--- config.mk ---
export PLATFORM = ihp-sg13g2
export DESIGN_NAME = dpram_bist
export DESIGN_NICKNAME = d
export VERILOG_FILES = /design/src/rtl/dpram_bist_pkg.sv /design/src/rtl/dpram_bist_checker.sv /design/src/rtl/dpram_bist.sv
export SDC_FILE = /design/constraint.sdc
export NUM_CORES = 1
export LEC_CHECK = 0
export BUFFER_PORTS_ARGS = -buffer_cell sg13g2_buf_1
export CAP_MARGIN = 20
export CELL_PAD_IN_SITES_DETAIL_PLACEMENT = 0
export CELL_PAD_IN_SITES_GLOBAL_PLACEMENT = 1
export CORE_AREA = 20 20 112 183
export CTS_BUF_LIST = sg13g2_buf_2 sg13g2_buf_4 sg13g2_buf_8
export CTS_CLUSTER_SIZE = 8
export DETAILED_ROUTE_END_ITERATION = 8
export DIE_AREA = 0 0 132 203
export HOLD_SLACK_MARGIN = 0.05
export PLACE_DENSITY = 0.89
export RECOVER_POWER = 50
export SKIP_CTS_REPAIR_TIMING = 1
export SLEW_MARGIN = 25
export SYNTH_ARGS = -nofsm -noshare
export SYNTH_HDL_FRONTEND = slang
export SYNTH_SLANG_ARGS = --single-unit
--- constraint.sdc ---
create_clock -name clk -period 1.74 [get_ports clk]
set_clock_uncertainty 0.2 [all_clocks]
set_input_delay 0.348 -clock clk [delete_from_list [all_inputs] [get_ports clk]]
set_output_delay 0.348 -clock clk [all_outputs]
set_load 0.03 [all_outputs]
--- src/rtl/dpram_bist_pkg.sv ---
// Shared types and constants for the dual-port RAM march-style BIST.
// Phase lengths are given for the default depth; the top derives them for other widths.
package dpram_bist_pkg;

    typedef enum logic [2:0] {
        ST_IDLE,
        ST_WR_A,
        ST_RD_B,
        ST_RD_A,
        ST_DONE
    } state_t;

    localparam int unsigned DATA_W_DEF = 8;
    localparam int unsigned ADDR_W_DEF = 6;

    localparam int unsigned WR_A_LEN = 64;
    localparam int unsigned RD_B_LEN = 65;
    localparam int unsigned RD_A_LEN = 65;

    localparam int unsigned ERR_MAX = 128;

    function automatic int unsigned wr_len(input int unsigned aw);
        return 32'd1 << aw;
    endfunction

    // Read phases run one extra cycle to collect the last registered RAM word.
    function automatic int unsigned rd_len(input int unsigned aw);
        return (32'd1 << aw) + 32'd1;
    endfunction

endpackage

--- src/rtl/dpram_bist_checker.sv ---
// Compare pipeline for RAM read data: aligns expected values with the
// one-clock RAM latency, counts mismatches and latches the first failure.
module dpram_bist_checker
    import dpram_bist_pkg::*;
#(
    parameter int unsigned DATA_W = DATA_W_DEF,
    parameter int unsigned ADDR_W = ADDR_W_DEF
) (
    input  logic              clk,
    input  logic              rst,
    input  logic              clr,
    input  logic              fin,
    input  logic              cmp_en,
    input  logic              cmp_port,
    input  logic [ADDR_W-1:0] cmp_addr,
    input  logic [DATA_W-1:0] cmp_exp,
    input  logic [DATA_W-1:0] q_a,
    input  logic [DATA_W-1:0] q_b,
    output logic [7:0]        err_count,
    output logic [ADDR_W-1:0] fail_addr,
    output logic              fail_port,
    output logic              pass
);

    logic              en_q;
    logic              port_q;
    logic [ADDR_W-1:0] addr_q;
    logic [DATA_W-1:0] exp_q;
    logic [DATA_W-1:0] actual;
    logic              mismatch;
    logic              first_fail;
    logic [7:0]        err_nxt;

    always_ff @(posedge clk or negedge rst) begin
        if (!rst) begin
            en_q   <= 1'b0;
            port_q <= 1'b0;
            addr_q <= '0;
            exp_q  <= '0;
        end else begin
            en_q   <= cmp_en;
            port_q <= cmp_port;
            addr_q <= cmp_addr;
            exp_q  <= cmp_exp;
        end
    end

    always_comb begin
        actual     = port_q ? q_b : q_a;
        mismatch   = en_q && (actual != exp_q);
        first_fail = mismatch && (err_count == '0);
        err_nxt    = err_count;
        if (mismatch && (err_count < 8'(ERR_MAX)))
            err_nxt = err_count + 8'd1;
    end

    // pass folds in the compare landing on the same edge as the DONE update.
    always_ff @(posedge clk or negedge rst) begin
        if (!rst) begin
            err_count <= '0;
            fail_addr <= '0;
            fail_port <= 1'b0;
            pass      <= 1'b0;
        end else if (clr) begin
            err_count <= '0;
            fail_addr <= '0;
            fail_port <= 1'b0;
            pass      <= 1'b0;
        end else begin
            err_count <= err_nxt;
            if (first_fail) begin
                fail_addr <= addr_q;
                fail_port <= port_q;
            end
            if (fin)
                pass <= (err_nxt == '0);
        end
    end

endmodule

--- src/rtl/dpram_bist.sv ---
// Dual-port RAM BIST: write pattern via A, read it back via B while A writes
// the inverse behind it, then read the inverse back via A.
module dpram_bist
    import dpram_bist_pkg::*;
#(
    parameter int unsigned DATA_W = DATA_W_DEF,
    parameter int unsigned ADDR_W = ADDR_W_DEF
) (
    input  logic              clk,
    input  logic              rst,
    input  logic              start,
    input  logic [DATA_W-1:0] seed,
    output logic [DATA_W-1:0] data_a,
    output logic [DATA_W-1:0] data_b,
    output logic [ADDR_W-1:0] addr_a,
    output logic [ADDR_W-1:0] addr_b,
    output logic              we_a,
    output logic              we_b,
    input  logic [DATA_W-1:0] q_a,
    input  logic [DATA_W-1:0] q_b,
    output logic              busy,
    output logic              done,
    output logic              pass,
    output logic [7:0]        err_count,
    output logic [ADDR_W-1:0] fail_addr,
    output logic              fail_port
);

    localparam int unsigned WR_LEN = (ADDR_W == ADDR_W_DEF) ? WR_A_LEN : wr_len(ADDR_W);
    localparam int unsigned RB_LEN = (ADDR_W == ADDR_W_DEF) ? RD_B_LEN : rd_len(ADDR_W);
    localparam int unsigned RA_LEN = (ADDR_W == ADDR_W_DEF) ? RD_A_LEN : rd_len(ADDR_W);

    state_t            state, state_nxt;
    logic [ADDR_W:0]   k, k_nxt;
    logic [DATA_W-1:0] seed_reg, seed_nxt;
    logic [ADDR_W-1:0] kaddr, kprev;

    logic [DATA_W-1:0] data_a_n, data_b_n;
    logic [ADDR_W-1:0] addr_a_n, addr_b_n;
    logic              we_a_n, we_b_n, busy_n, done_n;

    logic              clr, fin;
    logic              cmp_en, cmp_port;
    logic [ADDR_W-1:0] cmp_addr;
    logic [DATA_W-1:0] cmp_exp;

    function automatic logic [DATA_W-1:0] pat(input logic [ADDR_W-1:0] a);
        return seed_reg ^ DATA_W'(a);
    endfunction

    assign kaddr = k[ADDR_W-1:0];
    assign kprev = kaddr - 1'b1;

    always_ff @(posedge clk or negedge rst) begin
        if (!rst) begin
            state    <= ST_IDLE;
            k        <= '0;
            seed_reg <= '0;
        end else begin
            state    <= state_nxt;
            k        <= k_nxt;
            seed_reg <= seed_nxt;
        end
    end

    // RAM-side and status outputs are registered copies of what this decode
    // produces, so every phase appears on the pins one clock after its state.
    always_comb begin
        state_nxt = state;
        k_nxt     = k;
        seed_nxt  = seed_reg;
        data_a_n  = '0;
        data_b_n  = '0;
        addr_a_n  = '0;
        addr_b_n  = '0;
        we_a_n    = 1'b0;
        we_b_n    = 1'b0;
        busy_n    = 1'b0;
        done_n    = 1'b0;
        clr       = 1'b0;
        fin       = 1'b0;
        cmp_en    = 1'b0;
        cmp_port  = 1'b0;
        cmp_addr  = '0;
        cmp_exp   = '0;
        case (state)
            ST_IDLE: begin
                if (start) begin
                    state_nxt = ST_WR_A;
                    k_nxt     = '0;
                    seed_nxt  = seed;
                    clr       = 1'b1;
                    busy_n    = 1'b1;
                end
            end
            ST_WR_A: begin
                busy_n   = 1'b1;
                addr_a_n = kaddr;
                data_a_n = pat(kaddr);
                we_a_n   = 1'b1;
                addr_b_n = ~kaddr;
                if (32'(k) == WR_LEN - 1) begin
                    state_nxt = ST_RD_B;
                    k_nxt     = '0;
                end else begin
                    k_nxt = k + 1'b1;
                end
            end
            ST_RD_B: begin
                busy_n = 1'b1;
                if (!k[ADDR_W])
                    addr_b_n = kaddr;
                // Port A trails port B by one word, so it never writes the word B reads.
                if (k != '0) begin
                    addr_a_n = kprev;
                    data_a_n = ~pat(kprev);
                    we_a_n   = 1'b1;
                    cmp_en   = 1'b1;
                    cmp_port = 1'b1;
                    cmp_addr = kprev;
                    cmp_exp  = pat(kprev);
                end
                if (32'(k) == RB_LEN - 1) begin
                    state_nxt = ST_RD_A;
                    k_nxt     = '0;
                end else begin
                    k_nxt = k + 1'b1;
                end
            end
            ST_RD_A: begin
                busy_n = 1'b1;
                if (!k[ADDR_W])
                    addr_a_n = kaddr;
                if (k != '0) begin
                    cmp_en   = 1'b1;
                    cmp_port = 1'b0;
                    cmp_addr = kprev;
                    cmp_exp  = ~pat(kprev);
                end
                if (32'(k) == RA_LEN - 1) begin
                    state_nxt = ST_DONE;
                    k_nxt     = '0;
                end else begin
                    k_nxt = k + 1'b1;
                end
            end
            ST_DONE: begin
                done_n    = 1'b1;
                fin       = 1'b1;
                state_nxt = ST_IDLE;
            end
            default: begin
                state_nxt = ST_IDLE;
                k_nxt     = '0;
            end
        endcase
    end

    always_ff @(posedge clk or negedge rst) begin
        if (!rst) begin
            data_a <= '0;
            data_b <= '0;
            addr_a <= '0;
            addr_b <= '0;
            we_a   <= 1'b0;
            we_b   <= 1'b0;
            busy   <= 1'b0;
            done   <= 1'b0;
        end else begin
            data_a <= data_a_n;
            data_b <= data_b_n;
            addr_a <= addr_a_n;
            addr_b <= addr_b_n;
            we_a   <= we_a_n;
            we_b   <= we_b_n;
            busy   <= busy_n;
            done   <= done_n;
        end
    end

    dpram_bist_checker #(
        .DATA_W(DATA_W),
        .ADDR_W(ADDR_W)
    ) u_checker (
        .clk      (clk),
        .rst      (rst),
        .clr      (clr),
        .fin      (fin),
        .cmp_en   (cmp_en),
        .cmp_port (cmp_port),
        .cmp_addr (cmp_addr),
        .cmp_exp  (cmp_exp),
        .q_a      (q_a),
        .q_b      (q_b),
        .err_count(err_count),
        .fail_addr(fail_addr),
        .fail_port(fail_port),
        .pass     (pass)
    );

endmodule

==> results of run 1 <==
-- logic make-up after synthesis --
family / count (synthesis) / share of synthesized area, %
muxes: 31 / 8.62
xor gates and xnor gates: 30 / 6.59
and+or+nand+nor: 133 / 17.5
other: 1 / 0.110
buffers and inverters: 41 / 5.38
AOI/OAI and AO/OA: 53 / 7.63
DFF: 73 / 54.1
-- power by group --
part           internal, W  switching, W
logic             0.000474      0.000807
clock network     0.000721      0.000428
registers          0.00267     0.0000956
-- worst max-delay path by stage --
stage | to | slack [ps]
after floorplan | u_checker.fail_addr[0]$_DFFE_PN0P_ | 200
after global placement | u_checker.err_count[6]$_DFF_PN0_ | 90
after detailed placement | u_checker.err_count[6]$_DFF_PN0_ | 80
after CTS | u_checker.fail_addr[0]$_DFFE_PN0P_ | 90
after global routing | u_checker.err_count[6]$_DFF_PN0_ | 20
final | u_checker.err_count[6]$_DFF_PN0_ | 90
-- routing by layer --
metal / share of wire (%) / up-vias
Metal2: 63 / 1272
Metal3: 34 / 76
Metal5: 0.22 / -
Metal4: 3.2 / 3
Metal1: - / 1469
-- synthesized netlist by cell type (7+ instances only) --
library cell and count:
nor2_1 42, o21ai_1 17, and2_1 26, nor3_1 7, buf_1 21, nand2_1 23
nand3_1 10, inv_1 11, dfrbpq_1 73, xnor2_1 18, a21oi_1 28, mux2_1 27
xor2_1 12
-- worst register-to-register path: stages, from the launching register on --
cell and delay (ps):
dfrbpq_1 190, buf_2 130, mux2_1 190, xor2_1 110, nor4_2 260, buf_1 170
a21oi_1 130, mux2_1 160
-- metrics by stage --
stage / utilization (%) / worst slack [ps] / hold WS, ps / power [W]
after global placement: 49.6 / 88.9 / 84.9 / 0.00403
final: 52.5 / 86.1 / 107 / 0.00519
after detailed placement: 49.6 / 83.3 / 106 / 0.00406
after floorplan: - / 204 / 91.3 / 0.00371
after global routing: 52.5 / 17.2 / 94.7 / 0.00543
after CTS: 52.6 / 91.1 / 95.1 / 0.00522
-- cell type report --
type | count | area (um2) | area share [%]
clock buffer | 17 | 401 | 5.25
clock inverter | 7 | 38.1 | 0.499
inverter | 13 | 76.2 | 0.998
multi-input combinational | 247 | 2670 | 35.0
sequential | 73 | 3580 | 46.8
tie | 9 | 65.3 | 0.856
timing repair buffer | 107 | 809 | 10.6
==> out/summary.txt, run 1 <==
FF-to-FF End -> u_checker.err_count[6]$_DFF_PN0_
Initial Util -> 45.4%
Worst Path Arrival -> 1560 ps
max-fanout violation count -> 1
FMAX -> 605 MHz
most area-hungry cell type in the Yosys netlist -> dfrbpq_1
DR iter-0 viols -> 140
placed insts -> 449
vias in the first global route -> 2771
Die H -> 203 um
Metal4 Wirelength -> 394 um
setup tns final -> 0 ps
Buf+Inv Stages, Crit Path -> 2
synthesized flop and latch total -> 73
GPL Wtd Cong -> 0.503
most common cell after layout, fill and taps aside -> buf_1
IO Port Bufs -> 65
Final nets -> 495
# IOs -> 75
diode count -> 0
Worst Setup End Kind -> flop
dpl hpwl -> 10000 um
CP cell instances -> buf_2, mux2_1, xor2_1, nor4_2, buf_1, a21oi_1, mux2_1
fillers -> 837
first-pass GRT wire length -> 19200 um
Crit Reg-Reg Startpoint -> u_checker.port_q$_DFF_PN0_
fraction of layout cells with a size suffix above 1 -> 6.34%
grt peak-use layer -> Metal2
setup violators final -> 0
post-route ant nets -> 0
final number of hold-violating endpoints -> 0
site row count -> 42
clk root buf -> buf_8
worst hold path class -> flop to flop
Detailed Routing Iterations Pass 1 -> 4
total CTS buffers -> 17
vias per cell -> 5.96
CP Class -> flop to flop
n_taps -> 0
Hold Path Origin -> u_checker.pass$_DFFE_PN0P_
Routed Metal2 length -> 7810 um
fin area -> 7640 um2
drt total wl -> 12400 um
Most common cell on crit path -> mux2_1
Core ar. -> 14600 um2
synth-to-layout area growth -> 15.5%
post-synth cell types -> 35
crit-path max FO -> 6
max-slew violations -> 0
IR drop worst, VDD -> 11.5 mV
cell area power density -> 680 nW/um2
crit path launch type -> flop
clock sinks -> 73
Total Die Area -> 26800 um2
top-area cell type share of the netlist area -> 54.1%
Metal4 usage -> 0.0696%
CTS Buffer Depth -> 2
htree depth -> 4
Crit. path cell count -> 7
failing checks -> fanout limit
CP Data Required Time -> 1650 ps
worst skew pair latency -> 230 ps
CP max-delay cell -> nor4_2
Overall Global Routing Usage -> 6.57%
Slew @ Worst Pin -> 464 ps
Main synth FF type -> dfrbpq_1
residual DRC count -> 0
hold worst-path end -> u_checker.pass$_DFFE_PN0P_
worst reg2reg path depth -> 7
Metal3 wire len -> 4200 um
largest net degree at the start of global routing -> 17
Synth Cell Area -> 6610 um2
total gr overflow -> 0
Die Width -> 132 um
fin cells -> 473
Synth area leaders -> dfrbpq_1, mux2_1, nor2_1
antenna violations before repair -> 0
Cell Area, Placed -> 7220 um2
Max-Cap Viols -> 0
status -> finished, violations left
mean post-synth cell area -> 18.3 um2
r2r setup slk -> 90 ps
CTS tree -> built
relative slew slack -> 81.5%
Post-Syn Instances -> 362
Metal3 Track Usage GR -> 7.65%
RSZ-0062 raised after global routing -> false
Final min period -> 1650 ps
Synthesis Warnings -> 1
most frequent cells in the layout -> buf_1, dfrbpq_1, nor2_1
CP top delay family -> multiplexers
Seq/Total Area, Yosys -> 54.1%
crit path launch -> u_checker.port_q$_DFF_PN0_
Static Leak -> 467 nW
Clock transition at path regs -> 30 ps
Via Count -> 2820
Period Utilization, post-route -> 95.0%
wire length per cell -> 26.3 um
grt Metal2 use -> 20.2%
slowest stage delay, CP -> 260 ps
Min-Delay Path Depth -> 2
Note: power is estimated with default switching activity, not from simulation.
==> run 2: changes to the inputs <==
--- a/config.mk
+++ b/config.mk
@@ -9,16 +9,17 @@
 export CAP_MARGIN = 20
 export CELL_PAD_IN_SITES_DETAIL_PLACEMENT = 0
 export CELL_PAD_IN_SITES_GLOBAL_PLACEMENT = 1
-export CORE_AREA = 20 20 112 183
+export CORE_AREA = 20 20 118 194
 export CTS_BUF_LIST = sg13g2_buf_2 sg13g2_buf_4 sg13g2_buf_8
 export CTS_CLUSTER_SIZE = 8
 export DETAILED_ROUTE_END_ITERATION = 8
-export DIE_AREA = 0 0 132 203
+export DIE_AREA = 0 0 138 214
 export HOLD_SLACK_MARGIN = 0.05
-export PLACE_DENSITY = 0.89
+export PLACE_DENSITY = 0.81
 export RECOVER_POWER = 50
 export SKIP_CTS_REPAIR_TIMING = 1
 export SLEW_MARGIN = 25
 export SYNTH_ARGS = -nofsm -noshare
 export SYNTH_HDL_FRONTEND = slang
+export SYNTH_HIERARCHICAL = 1
 export SYNTH_SLANG_ARGS = --single-unit
==> run 2 against run 1 <==
Against the previous run: critical endpoint is now u_checker/fail_addr[3]$_DFFE_PN0P_; die area increased by 10%; largest power group unchanged; flip-flop and latch count unchanged; clock power barely moved; sequential share of layout area decreased by 0.54 points; clock-buffer cell count did not move; via count up 3.6%; the run still ends with fanout limit unresolved; hold slack improved by 2.9 ps.
==> out/summary.txt, run 2 <==
CTS Buffer Depth -> 2 (unchanged)
largest net degree at the start of global routing -> 17 (unchanged)
Via Count -> 2921 (+3.6%)
WHS -> 110 ps (+2.94 ps)
first-pass GRT wire length -> 19600 um (+2.5%)
Post-Syn Instances -> 374 (+3.3%)
residual DRC count -> 0 (unchanged)
complex-gate fraction of the synthesized area -> 8.43% (+0.80 points)
post-route ant nets -> 0 (unchanged)
Max-Cap Viols -> 0 (unchanged)
wire length per cell -> 26.3 um (about the same)
main combinational cell family by area after synthesis -> simple AND/OR/NAND/NOR gates
Total Die Area -> 29500 um2 (+10%)
post-synthesis mux area share -> 6.52% (-2.1 points)
cell area power density -> 447 nW/um2 (-34%)
final number of hold-violating endpoints -> 0 (unchanged)
synth cell count leaders -> dfrbpq_1, nor2_1, nand2_1, xnor2_1, a21oi_1
synthesized flop and latch total -> 73 (unchanged)
Static Leak -> 587 nW (+26%)
dpl hpwl -> 10200 um (+1.8%)
failing checks -> fanout limit
total CTS buffers -> 17 (unchanged)
Period Utilization, post-route -> 93.1% (-1.9 points)
RSZ-0062 raised after global routing -> true
switching power -> 0.000488 W (-63%)
Detailed Routing Iterations Pass 1 -> 4 (unchanged)
max-fanout violation count -> 1 (unchanged)
pre-CTS setup slack -> 47.5 ps (-35.8 ps)
CP max-delay cell -> dfrbpq_2
worst hold path class -> input port to flop
relative slew slack -> 83.5% (+2.0 points)
final setup margin -> 120 ps (+33.8 ps)
Simple-Gate Fraction of Synth Area -> 18.2% (+0.70 points)
clock sinks -> 73 (unchanged)
slowest stage delay, CP -> 210 ps (-50 ps)
top-area cell type share of the netlist area -> 53.3% (-0.83 points)
most frequent cells in the layout -> buf_1, dfrbpq_1, nor2_1
CP Data Required Time -> 1650 ps (about the same)
diode count -> 0 (unchanged)
post-layout util -> 46.6% (-5.8 points)
drt total wl -> 12800 um (+2.6%)
Initial Util -> 40.5% (-4.9 points)
htree depth -> 4 (unchanged)
Final min period -> 1620 ps (-33.8 ps)
sw frac -> 14.1% (-11 points)
vias in the first global route -> 2935 (+5.9%)
# IOs -> 75 (unchanged)
Most common cell on crit path -> mux2_1
Worst Path Arrival -> 1530 ps (-30 ps)
fin cells -> 485 (+2.5%)
vias per cell -> 6.02 (+1.0%)
max-slew violations -> 0 (unchanged)
Worst Setup End Kind -> flop
Clock transition at path regs -> 30 ps (about the same)
most common cell after layout, fill and taps aside -> buf_1
FMAX -> 617 MHz (+2.1%)
Main synth FF type -> dfrbpq_1
sequential fraction of design power -> 64.3% (+11 points)
Slew @ Worst Pin -> 413 ps (-50.6 ps)
Die H -> 214 um (+5.4%)
Die Width -> 138 um (+4.5%)
status -> finished, violations left
CP Class -> flop to flop
xor/xnor share of the synthesized area -> 6.70% (+0.11 points)
Synth Cell Area -> 6710 um2 (+1.6%)
Pint -> 0.00296 W (-23%)
crit-path max FO -> 4 (-2)
worst skew pair latency -> 230 ps (about the same)
site row count -> 45 (+7.1%)
CTS tree -> built
Comb power frac -> 1.9% (-23 points)
post-synth cell types -> 36 (+2.9%)
most area-hungry cell type in the Yosys netlist -> dfrbpq_1
antenna violations before repair -> 0 (unchanged)
total gr overflow -> 0 (unchanged)
Synth area leaders -> dfrbpq_1, mux2_1, xnor2_1
DR iter-0 viols -> 146 (+4.3%)
IO Port Bufs -> 65 (unchanged)
CP cell instances -> buf_8, mux2_1, xnor2_1, nand4_1, o21ai_1, buf_2, mux2_1, nor2b_1
setup violators final -> 0 (unchanged)
Final nets -> 507 (+2.4%)
n_taps -> 0 (unchanged)
placed insts -> 460 (+2.4%)
Clk pwr share -> 33.8% (+12 points)
Core ar. -> 16600 um2 (+14%)
clk root buf -> buf_8
Overall Global Routing Usage -> 6.14% (-0.43 points)
Seq/Total Area, Yosys -> 53.3% (-0.83 points)
GPL Wtd Cong -> 0.564 (+12%)
fraction of layout cells with a size suffix above 1 -> 7.42% (+1.1 points)
IR drop worst, VDD -> 3.22 mV (-72%)
Synthesis Warnings -> 4 (+3)
most common cell in the netlist -> dfrbpq_1
crit path launch type -> flop
synth-to-layout area growth -> 15.1%
mean post-synth cell area -> 17.9 um2 (-1.7%)
[run 2: cell count changes in the layout (fill, tap and decap cells not counted), sizes merged, moves of 5 or more]
cell / change
nor2: -6
nor2b: +10
mux2: -7
xnor2: +9
inv: +6
and2: -24
o21ai: +6
buf: +5
nand4: +9
xor2: -8
[run 2: per-stage QoR]
step	power, W	area [um2]	setup TNS, ps
5_1_grt	0.00354	7730	-10.1
6_report	0.00345	7730	0
4_1_cts	0.00348	7710	0
2_1_floorplan	0.00227	6770	0
3_5_place_dp	0.00231	7270	0
3_3_place_gp	0.00231	7270	0
[run 2: final timing paths]
kind	endpoint	from	slack, ps	cells past startpoint
min in group asynchronous	seed_reg[4]$_DFFE_PN0P_	rst	280	1
worst min-delay path	seed_reg[3]$_DFFE_PN0P_	seed[3]	110	2
worst max register to register	u_checker/fail_addr[3]$_DFFE_PN0P_	u_checker/port_q$_DFF_PN0_	120	8
worst max-delay path	u_checker/fail_addr[3]$_DFFE_PN0P_	u_checker/port_q$_DFF_PN0_	120	8
max in group asynchronous	u_checker/err_count[3]$_DFF_PN0_	rst	570	3
worst min register to register	u_checker/pass$_DFFE_PN0P_	u_checker/pass$_DFFE_PN0P_	110	2
[run 2: power groups by stage]
stage	Combinational (W)	Clock, W	Sequential, W
6_report	0.0000659	0.00117	0.00222
4_1_cts	0.0000685	0.00119	0.00222
5_1_grt	0.0000726	0.00125	0.00222
3_3_place_gp	0.0000664	0	0.00224
3_5_place_dp	0.0000680	0	0.00224
2_1_floorplan	0.0000262	0	0.00224
[run 2: worst max-delay path: cells and delay by family (launching register included)]
kind                      cells  cell delay [ps]
AOI/OAI and AO/OA             1              160
DFF                           1              210
muxes                         2              340
and+or+nand+nor               2              260
xor gates and xnor gates      1              110
buffers and inverters         2              240
[run 2: metal layers]
metal	vias to the layer above	wire (um)	global-route usage, %
Metal3	77	4770	8.05
Metal2	1307	7400	17.4
Metal4	0	586	0.450
Metal5	-	0	0
Metal1	1537	-	-
[run 2: cell families (layout without fill, tap and decap cells)]
group                     after synthesis  in the layout
DFF                                    73             73
muxes                                  24             24
and+or+nand+nor                       135            135
xor gates and xnor gates               31             31
other                                   1              9
AOI/OAI and AO/OA                      59             59
buffers and inverters                  51            154
[run 2: cell type report]
class,count,area [um2]
fill,1005,8850
sequential,73,3580
multi-input combinational,249,2680
timing repair buffer,111,864
clock buffer,17,401
inverter,19,103
tie,9,65.3
clock inverter,7,38.1
==> run 3: changes to the inputs <==
==> constraint.sdc (replaced) <==
create_clock -name clk -period 1.97 [get_ports clk]
set_clock_uncertainty 0.2 [all_clocks]
set_input_delay 0.394 -clock clk [delete_from_list [all_inputs] [get_ports clk]]
set_output_delay 0.394 -clock clk [all_outputs]
set_load 0.03 [all_outputs]
==> run 3 against run 2 <==
Against the previous run: the run still ends with fanout limit unresolved; power is 12% lower; maximum frequency is 8.6% lower; via count grew 0.65%; flip-flop and latch count did not move; cell count shrank 0.21%; die area did not move; sequential share of layout area rose by 0.38 points; global-route usage did not move; first-iteration DRC count increased by 34%; hold slack got worse by 14 ps; critical path depth up 1; critical path type unchanged.
==> out/summary.txt, run 3 (same netlist as run 2, synthesis figures left out) <==
Max-Cap Viols -> 0 (unchanged)
CP Class -> flop to flop
Via Count -> 2940 (+0.65%)
status -> finished, violations left
Slew @ Worst Pin -> 371 ps (-42.3 ps)
max-fanout violation count -> 1 (unchanged)
setup violators final -> 0 (unchanged)
fraction of layout cells with a size suffix above 1 -> 5.79% (-1.6 points)
Static Leak -> 593 nW (+1.2%)
CTS tree -> built
final number of hold-violating endpoints -> 0 (unchanged)
dpl hpwl -> 10200 um (+0.34%)
slowest stage delay, CP -> 260 ps (+50 ps)
Worst Setup End Kind -> flop
WHS -> 95.8 ps (-14.3 ps)
Total Die Area -> 29500 um2 (unchanged)
vias per cell -> 6.07 (+0.86%)
worst skew pair latency -> 230 ps (about the same)
vias in the first global route -> 2915 (-0.68%)
first-pass GRT wire length -> 19600 um (unchanged)
GPL Wtd Cong -> 0.558 (-0.99%)
relative slew slack -> 85.2% (+1.7 points)
clk root buf -> buf_8
RSZ-0062 raised after global routing -> false
failing checks -> fanout limit
Final nets -> 506 (-0.20%)
total gr overflow -> 0 (unchanged)
most frequent cells in the layout -> buf_1, dfrbpq_1, nor2_1
placed insts -> 460 (unchanged)
drt total wl -> 12900 um (+0.87%)
htree depth -> 4 (unchanged)
residual DRC count -> 0 (unchanged)
antenna violations before repair -> 0 (unchanged)
Initial Util -> 40.5% (unchanged)
Most common cell on crit path -> buf_1
DR iter-0 viols -> 195 (+34%)
crit-path max FO -> 8 (+4)
Worst Path Arrival -> 1680 ps (+150 ps)
IO Port Bufs -> 65 (unchanged)
crit path launch type -> flop
FMAX -> 564 MHz (-8.6%)
Clock transition at path regs -> 30 ps (about the same)
CP max-delay cell -> dfrbpq_1
Cell Area, Placed -> 7230 um2 (-0.55%)
CTS Buffer Depth -> 2 (unchanged)
CP top delay family -> buffers and inverters
post-route ant nets -> 0 (unchanged)
Metal4 usage -> 0.145% (-0.31 points)
CP cell instances -> buf_1, mux2_1, xnor2_1, nand4_1, o21ai_1, buf_2, buf_1, or3_2, a21oi_1
largest net degree at the start of global routing -> 17 (unchanged)
fillers -> 994 (-1.1%)
grt Metal2 use -> 17.9% (+0.47 points)
n_taps -> 0 (unchanged)
clock sinks -> 73 (unchanged)
# IOs -> 75 (unchanged)
IR drop worst, VDD -> 2.97 mV (-7.8%)
total CTS buffers -> 17 (unchanged)
total power -> 0.00305 W (-12%)
fin area -> 7660 um2 (-0.87%)
Overall Global Routing Usage -> 6.14% (unchanged)
worst hold path class -> flop to flop
Core ar. -> 16600 um2 (unchanged)
Detailed Routing Iterations Pass 1 -> 4 (unchanged)
diode count -> 0 (unchanged)
most common cell after layout, fill and taps aside -> buf_1
Metal3 Track Usage GR -> 7.93% (-0.12 points)
max-slew violations -> 0 (unchanged)
Period Utilization, post-route -> 90.0% (-3.1 points)
grt peak-use layer -> Metal2
setup tns final -> 0 ps (unchanged)
synth-to-layout area growth -> 14.1%
cell area power density -> 398 nW/um2 (-11%)
Die Width -> 138 um (unchanged)
Die H -> 214 um (unchanged)
CP Data Required Time -> 1870 ps (+220 ps)
wire length per cell -> 26.6 um (+1.1%)
site row count -> 45 (unchanged)
Final min period -> 1770 ps (+153 ps)
fin cells -> 484 (-0.21%)
Buf+Inv Stages, Crit Path -> 3 (+1)
-- run 3: cell types whose count changed in the layout (fill, tap and decap cells not counted) --
cell / delta
buf_8: -3
nand2_1: +1
nand2_2: -1
buf_2: -3
dfrbpq_1: +1
dfrbpq_2: -1
buf_1: +5
-- run 3: power by group --
| part | total, W | internal, W | switching [W] |
|---|---|---|---|
| Sequential | 0.00196 | 0.00196 | 0 |
| Clock | 0.00103 | 0.000637 | 0.000389 |
| Combinational | 0.0000591 | 0.0000193 | 0.0000397 |
| Total | 0.00305 | 0.00262 | 0.000429 |
-- run 3: cell type report --
cell class | count | area (um2) | share of cell area (%)
sequential | 73 | 3580 | 46.7
multi-input combinational | 249 | 2670 | 34.9
timing repair buffer | 110 | 802 | 10.5
clock buffer | 17 | 401 | 5.23
inverter | 19 | 103 | 1.35
tie | 9 | 65.3 | 0.853
clock inverter | 7 | 38.1 | 0.497
-- run 3: worst paths after layout --
check	slack, ps	from	end	depth (start not counted)
setup / recovery	200	u_checker/port_q$_DFF_PN0_	u_checker/err_count[2]$_DFF_PN0_	9
hold / removal	100	u_checker/pass$_DFFE_PN0P_	u_checker/pass$_DFFE_PN0P_	2
setup reg to reg	200	u_checker/port_q$_DFF_PN0_	u_checker/err_count[2]$_DFF_PN0_	9
hold reg to reg	100	u_checker/pass$_DFFE_PN0P_	u_checker/pass$_DFFE_PN0P_	2
max in group asynchronous	740	rst	seed_reg[0]$_DFFE_PN0P_	4
min in group asynchronous	250	rst	k[6]$_DFFE_PN0P_	1
-- run 3: worst reg2reg max path: cells and delay by family (launching register included) --
kind            cells  stage delay [ps]
mux                 1              190
buf+inv             3              470
simple gates        2              290
compound gates      2              180
flops               1              260
xor+xnor            1               70
-- run 3: layer usage --
metal | wire, um | share of wire, % | vias up
Metal5 | 0 | 0 | -
Metal4 | 609 | 4.7 | 0
Metal3 | 4860 | 38 | 92
Metal2 | 7400 | 58 | 1320
Metal1 | - | - | 1528
-- run 3: metrics by stage --
step / setup WS [ps] / utilization, %
floorplan: 424 / -
global placement: 152 / 43.6
detailed placement: 138 / 43.6
CTS: 187 / 46.3
global route: 63.6 / 46.2
finish: 197 / 46.2
